$ cat src/rtl/golden_nonce_uart_tx_pkg.sv
// Shared definitions for the golden-nonce UART return path: FSM states, frame constants and
// the baud divisor helper.
package golden_nonce_uart_tx_pkg;

  typedef enum logic [1:0] {
    StIdle,
    StStart,
    StData,
    StStop
  } tx_state_e;

  localparam int unsigned DataBits      = 8;
  localparam int unsigned BytesPerNonce = 4;

  // Rounded-to-nearest clocks per serial bit.
  function automatic int unsigned baud_div(input int unsigned clk_freq, input int unsigned baud);
    return (clk_freq + baud / 2) / baud;
  endfunction

endpackage

$ cat src/rtl/golden_nonce_uart_tx_nonce_fifo.sv
// Synchronous FIFO holding pending golden nonces; head is visible combinationally on rdata_o.
module golden_nonce_uart_tx_nonce_fifo #(
  parameter int unsigned Width     = 32,
  parameter int unsigned DepthLog2 = 2
) (
  input  logic                 clk_i,
  input  logic                 rst_ni,
  input  logic                 push_i,
  input  logic [Width-1:0]     wdata_i,
  input  logic                 pop_i,
  output logic [Width-1:0]     rdata_o,
  output logic [DepthLog2:0]   level_o,
  output logic                 full_o,
  output logic                 empty_o
);

  localparam int unsigned Depth = 1 << DepthLog2;
  localparam int unsigned LvlW  = DepthLog2 + 1;

  logic [Width-1:0]     mem_q [Depth];
  logic [DepthLog2-1:0] wr_ptr_q, rd_ptr_q;
  logic [DepthLog2:0]   level_q;

  assign full_o  = (level_q == LvlW'(Depth));
  assign empty_o = (level_q == '0);
  assign level_o = level_q;
  assign rdata_o = mem_q[rd_ptr_q];

  always_ff @(posedge clk_i) begin
    if (push_i) begin
      mem_q[wr_ptr_q] <= wdata_i;
    end
  end

  // Pointers wrap naturally at Depth; the caller guarantees no push when full, no pop when empty.
  always_ff @(posedge clk_i or negedge rst_ni) begin
    if (!rst_ni) begin
      wr_ptr_q <= '0;
      rd_ptr_q <= '0;
      level_q  <= '0;
    end else begin
      if (push_i) wr_ptr_q <= wr_ptr_q + 1'b1;
      if (pop_i)  rd_ptr_q <= rd_ptr_q + 1'b1;
      case ({push_i, pop_i})
        2'b10:   level_q <= level_q + 1'b1;
        2'b01:   level_q <= level_q - 1'b1;
        default: level_q <= level_q;
      endcase
    end
  end

endmodule

$ cat src/rtl/golden_nonce_uart_tx.sv
// Golden-nonce return path: FIFO-buffers nonce strobes and sends each as four 8N1 bytes, LSB
// byte first. Define GOLDEN_NONCE_DEDUP_EN to drop strobes repeating the last accepted nonce.
module golden_nonce_uart_tx
  import golden_nonce_uart_tx_pkg::*;
#(
  parameter int unsigned CLK_FREQ        = 100000000,
  parameter int unsigned BAUD            = 115200,
  parameter int unsigned FIFO_DEPTH_LOG2 = 2
) (
  input  logic                       hash_clk,
  input  logic                       reset_n,
  input  logic                       nonce_valid,
  input  logic [31:0]                nonce,
  output logic                       uart_tx,
  output logic                       busy,
  output logic                       overflow,
  output logic [FIFO_DEPTH_LOG2:0]   fifo_level
);

  localparam int unsigned Div  = baud_div(CLK_FREQ, BAUD);
  localparam int unsigned CntW = (Div > 1) ? $clog2(Div) : 1;

  // Async assert, synchronous release.
  logic [1:0] rst_sync_q;
  logic       rst_n;

  always_ff @(posedge hash_clk or negedge reset_n) begin
    if (!reset_n) rst_sync_q <= '0;
    else          rst_sync_q <= {rst_sync_q[0], 1'b1};
  end
  assign rst_n = rst_sync_q[1];

  logic        nonce_dup;
  logic        accept;
  logic        fifo_push, fifo_pop, fifo_full, fifo_empty;
  logic [31:0] fifo_head;

`ifdef GOLDEN_NONCE_DEDUP_EN
  logic [31:0] last_nonce_q;

  always_ff @(posedge hash_clk or negedge rst_n) begin
    if (!rst_n)         last_nonce_q <= 32'hFFFF_FFFF;
    else if (fifo_push) last_nonce_q <= nonce;
  end
  assign nonce_dup = (nonce == last_nonce_q);
`else
  assign nonce_dup = 1'b0;
`endif

  tx_state_e         state_q;
  logic              tx_q;
  logic [CntW-1:0]   baud_cnt_q;
  logic [2:0]        bit_idx_q;
  logic [1:0]        byte_idx_q;
  logic [31:0]       shreg_q;
  logic              overflow_q;
  logic              bit_end;

  assign accept    = nonce_valid && !nonce_dup;
  // Full is judged on the registered level, so a push racing a pop while full is dropped.
  assign fifo_push = accept && !fifo_full;
  assign fifo_pop  = (state_q == StIdle) && !fifo_empty;
  assign bit_end   = (baud_cnt_q == CntW'(Div - 1));

  golden_nonce_uart_tx_nonce_fifo #(
    .Width     (32),
    .DepthLog2 (FIFO_DEPTH_LOG2)
  ) u_nonce_fifo (
    .clk_i   (hash_clk),
    .rst_ni  (rst_n),
    .push_i  (fifo_push),
    .wdata_i (nonce),
    .pop_i   (fifo_pop),
    .rdata_o (fifo_head),
    .level_o (fifo_level),
    .full_o  (fifo_full),
    .empty_o (fifo_empty)
  );

  always_ff @(posedge hash_clk or negedge rst_n) begin
    if (!rst_n) overflow_q <= 1'b0;
    else if (accept && fifo_full) overflow_q <= 1'b1;
  end

  always_ff @(posedge hash_clk or negedge rst_n) begin
    if (!rst_n) begin
      state_q    <= StIdle;
      tx_q       <= 1'b1;
      baud_cnt_q <= '0;
      bit_idx_q  <= '0;
      byte_idx_q <= '0;
      shreg_q    <= '0;
    end else begin
      if (state_q != StIdle) begin
        baud_cnt_q <= bit_end ? '0 : baud_cnt_q + CntW'(1);
      end
      case (state_q)
        StIdle: begin
          if (!fifo_empty) begin
            state_q    <= StStart;
            tx_q       <= 1'b0;
            shreg_q    <= fifo_head;
            baud_cnt_q <= '0;
            byte_idx_q <= '0;
          end
        end
        StStart: begin
          if (bit_end) begin
            state_q   <= StData;
            tx_q      <= shreg_q[0];
            bit_idx_q <= '0;
          end
        end
        StData: begin
          if (bit_end) begin
            // After eight shifts the next byte sits in shreg_q[7:0].
            shreg_q <= shreg_q >> 1;
            if (bit_idx_q == 3'(DataBits - 1)) begin
              state_q <= StStop;
              tx_q    <= 1'b1;
            end else begin
              bit_idx_q <= bit_idx_q + 3'd1;
              tx_q      <= shreg_q[1];
            end
          end
        end
        StStop: begin
          if (bit_end) begin
            if (byte_idx_q == 2'(BytesPerNonce - 1)) begin
              state_q <= StIdle;
            end else begin
              byte_idx_q <= byte_idx_q + 2'd1;
              state_q    <= StStart;
              tx_q       <= 1'b0;
            end
          end
        end
        default: begin
          state_q <= StIdle;
          tx_q    <= 1'b1;
        end
      endcase
    end
  end

  assign uart_tx  = tx_q;
  assign overflow = overflow_q;
  assign busy     = (state_q != StIdle) || !fifo_empty;

endmodule

$ cat config.mk
export PLATFORM = asap7
export DESIGN_NAME = golden_nonce_uart_tx
export DESIGN_NICKNAME = d
export VERILOG_FILES = /design/src/rtl/golden_nonce_uart_tx_pkg.sv /design/src/rtl/golden_nonce_uart_tx_nonce_fifo.sv /design/src/rtl/golden_nonce_uart_tx.sv
export SDC_FILE = /design/constraint.sdc
export NUM_CORES = 1
export LEC_CHECK = 0
export BUFFER_PORTS_ARGS = -buffer_cell BUFx2_ASAP7_75t_R
export CORE_MARGIN = 1
export CORE_UTILIZATION = 60
export CORNER = BC
export CTS_CLUSTER_DIAMETER = 30
export DETAILED_ROUTE_END_ITERATION = 8
export HOLD_SLACK_MARGIN = 15.0
export PLACE_DENSITY = 0.8
export SYNTH_ARGS = -nofsm -noshare
export SYNTH_HDL_FRONTEND = slang
export SYNTH_SLANG_ARGS = --single-unit
$ cat constraint.sdc
# times in ps, capacitances in fF
create_clock -name hash_clk -period 360 [get_ports hash_clk]
set_clock_uncertainty 15 [all_clocks]
set_input_delay 72 -clock hash_clk [delete_from_list [all_inputs] [get_ports hash_clk]]
set_output_delay 72 -clock hash_clk [all_outputs]
set_load 2 [all_outputs]
# Word-level counts from Yosys, hierarchy flattened
# Memory sizes are Yosys's and may differ from the RTL's.
# Index checks and enable logic that the tools add are counted.
# Widths: inputs -> output; s select.
# word_totals
output_inout_bits,6
ramBits,128
regBits,60
n_memories,1
word_cells,85
input_bits,35
# memory_table
memory,words,width,rd,rd_ports_with_merged_regs,write_ports,line_no,source
u_nonce_fifo.mem_q,4,32,1,0,1,golden_nonce_uart_tx_nonce_fifo.sv:20,logic [Width-1:0] mem_q [Depth];
# classes
mux,32
reduce_logical,18
n_addsub,7
n_eq_ne,16
# ops
operator,n
$mux 32,2
$pmux 32 s2,1
$mux 10,4
$mux 2,8
$ne 2x2->1 const B,7
$pmux 3 s2,2
$add 10x1->10 const B,1
$eq 10x10->1 const B,1
$reduce_and 5->1,2
$reduce_bool 2->1,5
$mux 1,9
$mux 3,3
$eq 2x2->1 const B,4
$pmux 2 s4,1
$reduce_and 4->1,2
$add 2x1->2 const B,3
$add 3x1->3 const B,2
$eq 3x3->1 const B,2
$eq 2x1->1 const B,2
$pmux 1 s4,1
$pmux 2 s2,1
$logic_and 1x1->1,3
$logic_not 3->1,1
$reduce_and 3->1,1
other kinds (4),5

# Depth between registers and ports, before layout
# Gate-level depths: netlist (run 1).
# logic_depth
depth_word,5
depth_mapped,8
mapped_depth_nobuf,5

# Modules after synthesis
# Synthesis (run 1) repeated with hierarchy kept, for this count alone.
# unflattened
cells_unflattened,997
area_unflattened_um2,134.573
# modules_own_cells
mod,cells_per_inst,area_per_inst_um2,seq_area_each_um2,n_inst
golden_nonce_uart_tx_nonce_fifo,696,91.446,39.978,1
golden_nonce_uart_tx,301,43.128,20.091,1

# Worst setup path before layout (run 1)
# Ideal clock, no wire load.
# synth_timing
kind,register to register
from,register baud_cnt_q[0]
to,register shreg_q[10]
path_buffers,2
t_arrival_ps,197.9
stages_incl_launch_ff,8
required_ps,330.3
path_slack_ps,132.4
setup_time_ps,14.7
period_less_slack_ps,227.6
path_cell_list,DFFASRHQNx1 OR2x2 OR5x1 OA31x2 BUFx6f BUFx6f NAND2x1 OA21x2
# synth_via
elab_chain_len,3
# synth_lines
item,line_no,source
"start, declared",golden_nonce_uart_tx.sv:52,logic [CntW-1:0] baud_cnt_q;
"start signal, assigned",golden_nonce_uart_tx.sv:95,baud_cnt_q <= bit_end ? '0 : baud_cnt_q + CntW'(1);
$eq 10x10->1,golden_nonce_uart_tx.sv:63,assign bit_end = (baud_cnt_q == CntW'(Div - 1));
$ne 2x2->1 (no line),-,
$reduce_and 3->1 (no line),-,
"end signal, assigned",golden_nonce_uart_tx.sv:102,shreg_q <= fifo_head;
"end signal, assigned",golden_nonce_uart_tx.sv:117,shreg_q <= shreg_q >> 1;
"end, declared",golden_nonce_uart_tx.sv:55,logic [31:0] shreg_q;
# Every way passes these cells.
# A chain may end at the register's enable or synchronous reset.

# Worst setup path after layout (run 1)
# layout_timing
from,register state_q[0]
to,output busy
# layout_via
elab_chain_len,2
# layout_lines
item,line_no,source
"start, declared",golden_nonce_uart_tx.sv:50,tx_state_e state_q;
"start signal, assigned",golden_nonce_uart_tx.sv:87,state_q <= StIdle;
"start signal, assigned",golden_nonce_uart_tx.sv:100,state_q <= StStart;
"start signal, assigned",golden_nonce_uart_tx.sv:109,state_q <= StData;
$reduce_bool 2->1,golden_nonce_uart_tx.sv:148,assign busy = (state_q != StIdle) || !fifo_empty;
$logic_or 1x1->1,golden_nonce_uart_tx.sv:148,
"end, declared",golden_nonce_uart_tx.sv:15,"output logic busy,"
# Every way passes these cells.

==> results of run 1 <==
cell type report:
class	instances	area, um^2	area share [%]
Clock buffer	26	5.63	3.97
Timing Repair Buffer	92	7.36	5.20
Tap cell	106	3.09	2.18
Sequential cell	188	60.1	42.4
Multi-Input combinational cell	615	59.7	42.2
Inverter	61	2.68	1.89
Tie cell	61	2.67	1.88
Clock inverter	5	0.452	0.319
cells by family (layout without fill, tap and decap cells):
| group | Yosys count | count (layout) | share of synthesized area [%] |
|---|---|---|---|
| DFF | 188 | 188 | 47.0 |
| AOI/OAI and AO/OA | 296 | 296 | 24.2 |
| buffers and inverters | 127 | 184 | 6.33 |
| xor gates and xnor gates | 7 | 7 | 0.878 |
| other | 1 | 61 | 0.0342 |
| and+or+nand+nor | 312 | 312 | 21.6 |
what timing repair did:
item | CTS | global route
hold buffers | 35 | 0
gates resized for setup | 0 | 0
endpoints found under the hold margin | 129 | 0
endpoints found under the setup margin | 0 | 0
metrics by stage:
stage / cell area (um^2) / utilization (%) / cells / power, mW
floorplan: 131 / - / 991 / 2.42
global placement: 133 / 64.0 / 1088 / 2.48
detailed placement: 133 / 64.0 / 1088 / 2.49
CTS: 142 / 68.2 / 1154 / 3.23
global route: 142 / 68.2 / 1154 / 3.32
finish: 142 / 68.2 / 1154 / 3.23
layer usage:
metal,up-vias,global-route usage (%),share of wire (%)
M6,0,0,0
M5,0,1.79,1.9
M2,4416,21.9,40
M7,-,0,0
M4,40,2.38,7.5
M1,3270,-,-
M3,343,19.3,50
worst max-delay path by stage:
stage / endpoint / from / slack (ps) / depth (start not counted)
finish: busy / state_q[0] / 39 / 4
global route: busy / state_q[0] / 30 / 4
CTS: busy / state_q[0] / 38 / 4
detailed placement: shreg_q[13] / state_q[0] / 88 / 7
global placement: shreg_q[15] / state_q[0] / 90 / 7
floorplan: shreg_q[10] / baud_cnt_q[0] / 132 / 7
placed cells by master, fill, tap and decap left out, drive strengths merged, types with 38 or more instances in the layout:
cell type and count:
DFFASRHQN 60, AO21 142, OA211 39, NAND2 78
DFFHQN 128, OA21 38, BUF 118, INV 66
TIEHI 61, NOR2 165
state kept, by name, indices dropped and copies added (netlist names):
register,cells
overflow,1
shreg_q,32
u_nonce_fifo.wr_ptr_q,2
rst_sync_q,2
uart_tx,1
state_q,2
bit_idx_q,3
baud_cnt_q,10
u_nonce_fifo.mem_q,128
u_nonce_fifo.rd_ptr_q,2
byte_idx_q,2
u_nonce_fifo.level_o,3
power by group:
group | leakage, nW | internal (mW) | switching, mW
clock network | 5.77 | 0.451 | 0.296
registers | 27.1 | 1.27 | 0.230
logic | 48.3 | 0.565 | 0.419
total | 81.1 | 2.28 | 0.945
critical path: stages, from the launching register on:
cell	delay [ps]
DFFASRHQNx1	68
AND2x2	35
AND2x2	28
INVx1	17
BUFx2	19
==> results.yml, run 1 <==
outcome:
  outcome: "completed"
cells_and_area:
  nFillCells: 1082
  fin_nets: 1071
  area_delta_synth_final_pct: 10.8
  drive_above_1_share_pct: 24.5
  n_antenna_cell: 0
logic_synthesis:
  netlist_top_cells_count: "165 x NOR2x1, 142 x AO21x1, 128 x DFFHQNx1, 77 x NAND2x1, 61 x INVx1"
  syn_area_um2: 128
  synth-seq-cells: 188
  ys.warnings.count: 1
  synthDistinctLibCells: 32
  ys_top_cells_by_area: "DFFHQNx1 29%, DFFASRHQNx1 18%, NOR2x1 11%"
  avgSynthCellArea_um2: 0.137
  yosys_most_used_dff: "DFFHQNx1"
  synth.most_common_cell: "NOR2x1"
  async_reset_ff_share_pct: 31.9
  ys_seq_area_share_pct: 47.0
  synth_top_cell_by_area: "DFFHQNx1"
  syn_inst: 931
  synth_top_area_share_pct: 29.2
timing:
  fmax_ghz: 3.11
  tns_ps: 0
  rsz0062_at_grt: "no"
  relSlewSlack_pct: 52.5
  holdWs_ps: 16.3
  setup_violations: 0
  final_max_slew_viol_count: 0
  fin_crit_sh_pct: 89.2
  worstMarginPinSlew_ps: 152
  hold_viol_final: 0
  fin_crit_ps: 321
  setup_ws_ps: 38.8
routing:
  wl_m2_um: 837
  vias: 8069
  wl_m3_um: 1050
  wl_m4_um: 156
  dr.pass1.iters: 4
  wl_per_cell_um: 1.80
  first_iter_violations: 205
  wl_um: 2080
  antenna_left: 0
  drc_errors: 0
  vias_per_cell: 6.99
critical_path:
  r2r-start: "state_q[0]"
  reg2regPathDepth: 7
  timing_worst_setup_path_type: "flip-flop to output pin"
  cp.arrival_ps: 234
  reg2reg_slack_ps: 75
  worstSetupEndpointType: "output pin"
  r2r_end: "shreg_q[3]"
  cp_max_fo: 9
  cp_data_required_time_ps: 273
  worstSetupStartpointType: "flip-flop"
cts:
  cts.clk_slew.worst_paths_ps: 15
  cts_tree: "done"
  clk_latency_ps: 64
  h-tree-depth: 4
  cts.sinks: 188
  cts_buffer_depth: 2
  cts_setup_buffers: 0
  cts_made_buffers: 17
  clock-root-buffer: "BUFx4"
die:
  die-area_um2: 276
  rows: 53
  fp.dieH_um: 16.6
  io_pins: 41
  design.core.area_um2: 208
  start_util_pct: 61.5
  fp.dieW_um: 16.6
grt:
  track_usage_pct: 9.33
  grt_pass1_vias: 7581
  grt_max_degree: 94
  grt.overflow.total: 0
  grt_pass1_wl_um: 3470
flow_run:
  drv_cap: 0
pwr:
  vdd.ir_drop.worst_uv: 6270
  power_per_cell_area_mw_per_mm2: 22800
  p_leak_nw: 81.1
worst_hold_path:
  hold_class: "flip-flop to flip-flop"
  min_from: "rst_sync_q[0]"
  min_to: "rst_sync_q[1]"
  holdPathStages: 1
placed_design:
  place_hpwl_um: 1290
  gp_congestion: 0.537
  port_buffers: 40
  dp_slack_ps: 87.7
Note: power is estimated with default switching activity, not from simulation.
==> inputs of run 2 (changes only) <==
--- a/config.mk
+++ b/config.mk
@@ -5,14 +5,14 @@
 export SDC_FILE = /design/constraint.sdc
 export NUM_CORES = 1
 export LEC_CHECK = 0
-export BUFFER_PORTS_ARGS = -buffer_cell BUFx2_ASAP7_75t_R
 export CORE_MARGIN = 1
 export CORE_UTILIZATION = 60
 export CORNER = BC
 export CTS_CLUSTER_DIAMETER = 30
 export DETAILED_ROUTE_END_ITERATION = 8
+export DONT_BUFFER_PORTS = 1
 export HOLD_SLACK_MARGIN = 15.0
-export PLACE_DENSITY = 0.8
+export PLACE_DENSITY = 0.78
 export SYNTH_ARGS = -nofsm -noshare
 export SYNTH_HDL_FRONTEND = slang
 export SYNTH_SLANG_ARGS = --single-unit
==> run 2 against run 1 <==
  * First-iteration DRC count increased by 26%
  * Power is 0.50% lower
  * Non-clock buffer count increased by 28
  * Via count up 1.1%
  * Flip-flop and latch count stayed put
  * Clock power shrank 13%
  * Utilization grew 0.72 points
  * Wire length up 0.67%
  * Clock-buffer cell count fell by 6
  * Maximum frequency up 5.0%
  * Critical path depth is 1 lower
  * Critical path type unchanged
  * Largest power group unchanged
  * Highest routed layer unchanged
==> results.yml, run 2 (synthesis results as in run 1) <==
outcome:
  outcome: "completed"
grt:
  use_m3_pct: 19.2
  grt_use_m2_pct: 21.7
  grt_pass1_vias: 7557
  track_usage_pct: 9.33
  grt.overflow.total: 0
  grt_pass1_wl_um: 3450
  grtUsagem4_pct: 2.21
  busiest_layer: "M2"
  grt_max_degree: 94
critical_path:
  cp_max_fo: 9
  crit_start: "state_q[0]"
  worstSetupEndpointType: "output pin"
  timing_worst_setup_path_type: "flip-flop to output pin"
  cp.arrival_ps: 219
  r2r-start: "state_q[1]"
  worstSetupStartpointType: "flip-flop"
  cp_data_required_time_ps: 273
timing:
  tns_ps: 0
  hold_viol_final: 0
  final_max_slew_viol_count: 0
  relSlewSlack_pct: 48.2
  worstMarginPinSlew_ps: 166
  setup_ws_ps: 54.0
  fmax_ghz: 3.27
  fin_crit_ps: 306
  fin_crit_sh_pct: 85.0
  rsz0062_at_grt: "no"
  setup_violations: 0
die:
  rows: 53
  io_pins: 41
  design.core.area_um2: 208
  start_util_pct: 61.5
  die-area_um2: 276
  fp.dieW_um: 16.6
  fp.dieH_um: 16.6
cells_and_area:
  largestRegisters: "u_nonce_fifo.mem_q (128), shreg_q (32), baud_cnt_q (10)"
  multi_input_area_um2: 59.7
  seq_area_um2: 60.1
  fin_nets: 1099
  fin_cells: 1183
  area_delta_synth_final_pct: 11.9
  nFillCells: 1091
  top_register: "u_nonce_fifo.mem_q"
  drive_above_1_share_pct: 26.6
  final_core_util_pct: 68.9
  largest_reg_flops: 128
  mostFrequentLayoutCells: "165 x NOR2x1, 142 x AO21x1, 128 x DFFHQNx1, 106 x BUFx2, 77 x NAND2x1"
  final_common_cell: "NOR2x1"
  n_antenna_cell: 0
pwr:
  p_leak_nw: 81.0
  vdd.ir_drop.worst_uv: 5450
  seq_power_share_pct: 46.5
  p_comb_share_pct: 33.3
  p_int_mw: 2.22
  switchingPower_uw: 992
  sw_frac_of_total_pct: 30.9
  power_per_cell_area_mw_per_mm2: 22400
  p_clk_share_pct: 20.2
flow_run:
  drv_cap: 0
placed_design:
  gp_congestion: 0.553
  place_inst: 1046
  port_buffers: 0
  dp_slack_ps: 92.4
  place_hpwl_um: 1260
routing:
  drc_errors: 0
  dr.pass1.iters: 4
  antenna_left: 0
  first_iter_violations: 258
  vias: 8159
  wl_per_cell_um: 1.77
  wl_um: 2090
  vias_per_cell: 6.90
worst_hold_path:
  hold_class: "input port to flip-flop"
  min_from: "nonce[17]"
cts:
  hold_buffers: 103
  h-tree-depth: 4
  ctsResizeCount: 0
  clock-root-buffer: "BUFx4"
  cts_made_buffers: 17
  cts_tree: "done"
  cts.sinks: 188
  cts.clk_slew.worst_paths_ps: 15
  cts_setup_buffers: 0
  clk_latency_ps: 66
  cts_buffer_depth: 2
-- run 2: cell types whose count changed in the layout (fill, tap and decap cells not counted), moves of 2 or more --
cell    previous run  this run
BUFx2             77       106
BUFx24             3         0
BUFx3             10         7
INVx6              1         4
BUFx12             3         1
INVx5              1         3
-- run 2: routing by layer --
metal	share of wire (%)	wire length (um)
M7	0	0
M6	0	0
M5	2.2	46
M4	6.9	145
M3	50	1050
M2	41	851
-- run 2: cell type report --
type                            count  area share, %
Sequential cell                   188           42.0
Multi-Input combinational cell    615           41.7
Timing Repair Buffer              120           6.59
Clock buffer                       20           2.69
Tap cell                          106           2.16
Inverter                           61           1.87
Tie cell                           61           1.86
Clock inverter                     12           1.15
-- run 2: critical path, cell delays in order (launching register included) --
cell	delay [ps]
DFFASRHQNx1	68
AND2x2	36
AND2x2	29
INVx1	21
-- run 2: per-stage QoR --
step / instance area [um^2] / hold slack, ps / power, mW
floorplan: 131 / 15.8 / 2.42
global route: 143 / 15.4 / 3.31
detailed placement: 130 / 16.3 / 2.47
CTS: 143 / 15.2 / 3.22
global placement: 130 / 15.9 / 2.46
finish: 143 / 19.4 / 3.21
-- run 2: path summary, 6_finish.rpt --
path | endpoint | slack, ps | depth (start not counted)
max | busy | 54 | 3
min | u_nonce_fifo.mem_q[3][17] | 19 | 3
max reg2reg | shreg_q[17] | 73 | 5
min reg2reg | overflow | 22 | 1
max in group asynchronous | shreg_q[11] | 206 | 2
min in group asynchronous | rst_sync_q[0] | 27 | 5
-- run 2: power groups by stage --
stage | clock network [mW] | registers (mW) | logic [mW]
5_1_grt | 0.673 | 1.51 | 1.12
3_3_place_gp | 0 | 1.52 | 0.944
6_report | 0.648 | 1.50 | 1.07
3_5_place_dp | 0 | 1.52 | 0.951
4_1_cts | 0.653 | 1.50 | 1.07
2_1_floorplan | 0 | 1.50 | 0.923
==> inputs of run 3 (changes only) <==
--- a/config.mk
+++ b/config.mk
@@ -6,7 +6,7 @@
 export NUM_CORES = 1
 export LEC_CHECK = 0
 export CORE_MARGIN = 1
-export CORE_UTILIZATION = 60
+export CORE_UTILIZATION = 57
 export CORNER = BC
 export CTS_CLUSTER_DIAMETER = 30
 export DETAILED_ROUTE_END_ITERATION = 8
==> constraint.sdc (replaced) <==
# times in ps, capacitances in fF
create_clock -name hash_clk -period 280 [get_ports hash_clk]
set_clock_uncertainty 15 [all_clocks]
set_input_delay 56 -clock hash_clk [delete_from_list [all_inputs] [get_ports hash_clk]]
set_output_delay 56 -clock hash_clk [all_outputs]
set_load 2 [all_outputs]
==> run 3 against run 2 <==
  * Power rose by 33%
  * Non-clock buffer count rose by 75
  * Combinational power rose by 34%
  * Global-route usage rose by 0.41 points
  * Critical endpoint unchanged
==> results.yml, run 3 (synthesis results as in run 1) <==
routing:
  dr.pass1.iters: 4
  vias_per_cell: 6.84
  wl_um: 2230
  antenna_left: 0
  drc_errors: 0
  wl_per_cell_um: 1.77
  first_iter_violations: 269
  vias: 8634
die:
  io_pins: 41
  rows: 55
  fp.dieW_um: 17.0
  fp.dieH_um: 17.0
  start_util_pct: 57.8
  design.core.area_um2: 221
  die-area_um2: 288
timing:
  rsz0062_at_grt: "no"
  setup_ws_ps: 12.5
  fin_crit_ps: 268
  holdWs_ps: 17.1
  fmax_ghz: 3.74
  final_max_slew_viol_count: 0
  worstMarginPinSlew_ps: 87.8
  setup_violations: 0
  fin_crit_sh_pct: 95.5
  relSlewSlack_pct: 72.6
  tns_ps: 0
  hold_viol_final: 0
pwr:
  vdd.ir_drop.worst_uv: 8520
  p_leak_nw: 86.3
  power_mw: 4.27
  power_per_cell_area_mw_per_mm2: 28600
cts:
  cts_made_buffers: 17
  ctsResizeCount: 0
  clk_latency_ps: 63
  h-tree-depth: 4
  cts_buffer_depth: 2
  cts.sinks: 188
  cts_tree: "done"
  clock-root-buffer: "BUFx4"
  cts.clk_slew.worst_paths_ps: 14
cells_and_area:
  mostFrequentLayoutCells: "166 x BUFx2, 165 x NOR2x1, 142 x AO21x1, 128 x DFFHQNx1, 77 x NAND2x1"
  n_antenna_cell: 0
  seq_area_um2: 60.1
  drive_above_1_share_pct: 31.4
  multi_input_area_um2: 59.7
  fin_nets: 1174
  largestRegisters: "u_nonce_fifo.mem_q (128), shreg_q (32), baud_cnt_q (10)"
  final_common_cell: "BUFx2"
  top_register: "u_nonce_fifo.mem_q"
  fin_area_um2: 149
  area_delta_synth_final_pct: 16.8
  fin_cells: 1262
  nFillCells: 1107
  largest_reg_flops: 128
  final_core_util_pct: 67.5
placed_design:
  dp_slack_ps: 39.4
  place_inst: 1060
  placed_cell_area_um2: 131
  port_buffers: 0
  gp_congestion: 0.548
  place_hpwl_um: 1350
grt:
  grt_max_degree: 55
  grt_pass1_vias: 8108
  track_usage_pct: 9.75
  grt.overflow.total: 0
  grt_pass1_wl_um: 3720
critical_path:
  worstSetupEndpointType: "output pin"
  cp_data_required_time_ps: 209
  worstSetupStartpointType: "flip-flop"
  cp_max_fo: 9
  timing_worst_setup_path_type: "flip-flop to output pin"
  cp.arrival_ps: 197
outcome:
  outcome: "completed"
flow_run:
  drv_cap: 0
worst_hold_path:
  hold_class: "flip-flop to flip-flop"
-- run 3: routing by layer --
metal | wire length, um | vias to the layer above | track usage, %
M3 | 1150 | 356 | 21.0
M5 | 41 | 0 | 1.99
M2 | 887 | 4756 | 22.3
M4 | 153 | 45 | 1.98
M1 | - | 3477 | -
M7 | 0 | - | 0
M6 | 0 | 0 | 0
-- run 3: final cells by class --
cell class / count / share of cell area, %
clock buffers: 27 / 3.56
clock inverters: 5 / 0.332
inverters: 61 / 1.80
multi-input cells: 615 / 40.0
flip-flops and latches: 188 / 40.2
well taps: 110 / 2.15
tie cells: 61 / 1.79
repair buffers: 195 / 10.2
-- run 3: worst max-delay path, stage by stage (launching register included) --
cell,delay [ps]
DFFASRHQNx1,54
AND3x1,30
AND2x2,28
INVx1,21
-- run 3: worst paths after layout --
path / start / to / slack [ps] / cells after the start
setup reg to reg: baud_cnt_q[0] / shreg_q[20] / 26 / 6
max in group asynchronous: rst_sync_q[1] / shreg_q[20] / 156 / 2
hold reg to reg: rst_sync_q[0] / rst_sync_q[1] / 17 / 1
setup / recovery: u_nonce_fifo.level_o[1] / busy / 12 / 3
min in group asynchronous: rst_sync_q[1] / overflow / 27 / 1
hold / removal: rst_sync_q[0] / rst_sync_q[1] / 17 / 1
-- run 3: power by group --
group | leakage, nW | internal [mW] | total, mW | switching, mW
clock network | 5.40 | 0.535 | 0.917 | 0.382
logic | 53.8 | 0.843 | 1.43 | 0.590
registers | 27.1 | 1.63 | 1.92 | 0.289
total | 86.3 | 3.01 | 4.27 | 1.26
-- run 3: repair_timing --
item	CTS	global route
setup buffers	2	4
endpoints found under the hold margin	135	4
hold buffers	160	4
endpoints found under the setup margin	1	1
gates cloned	0	0
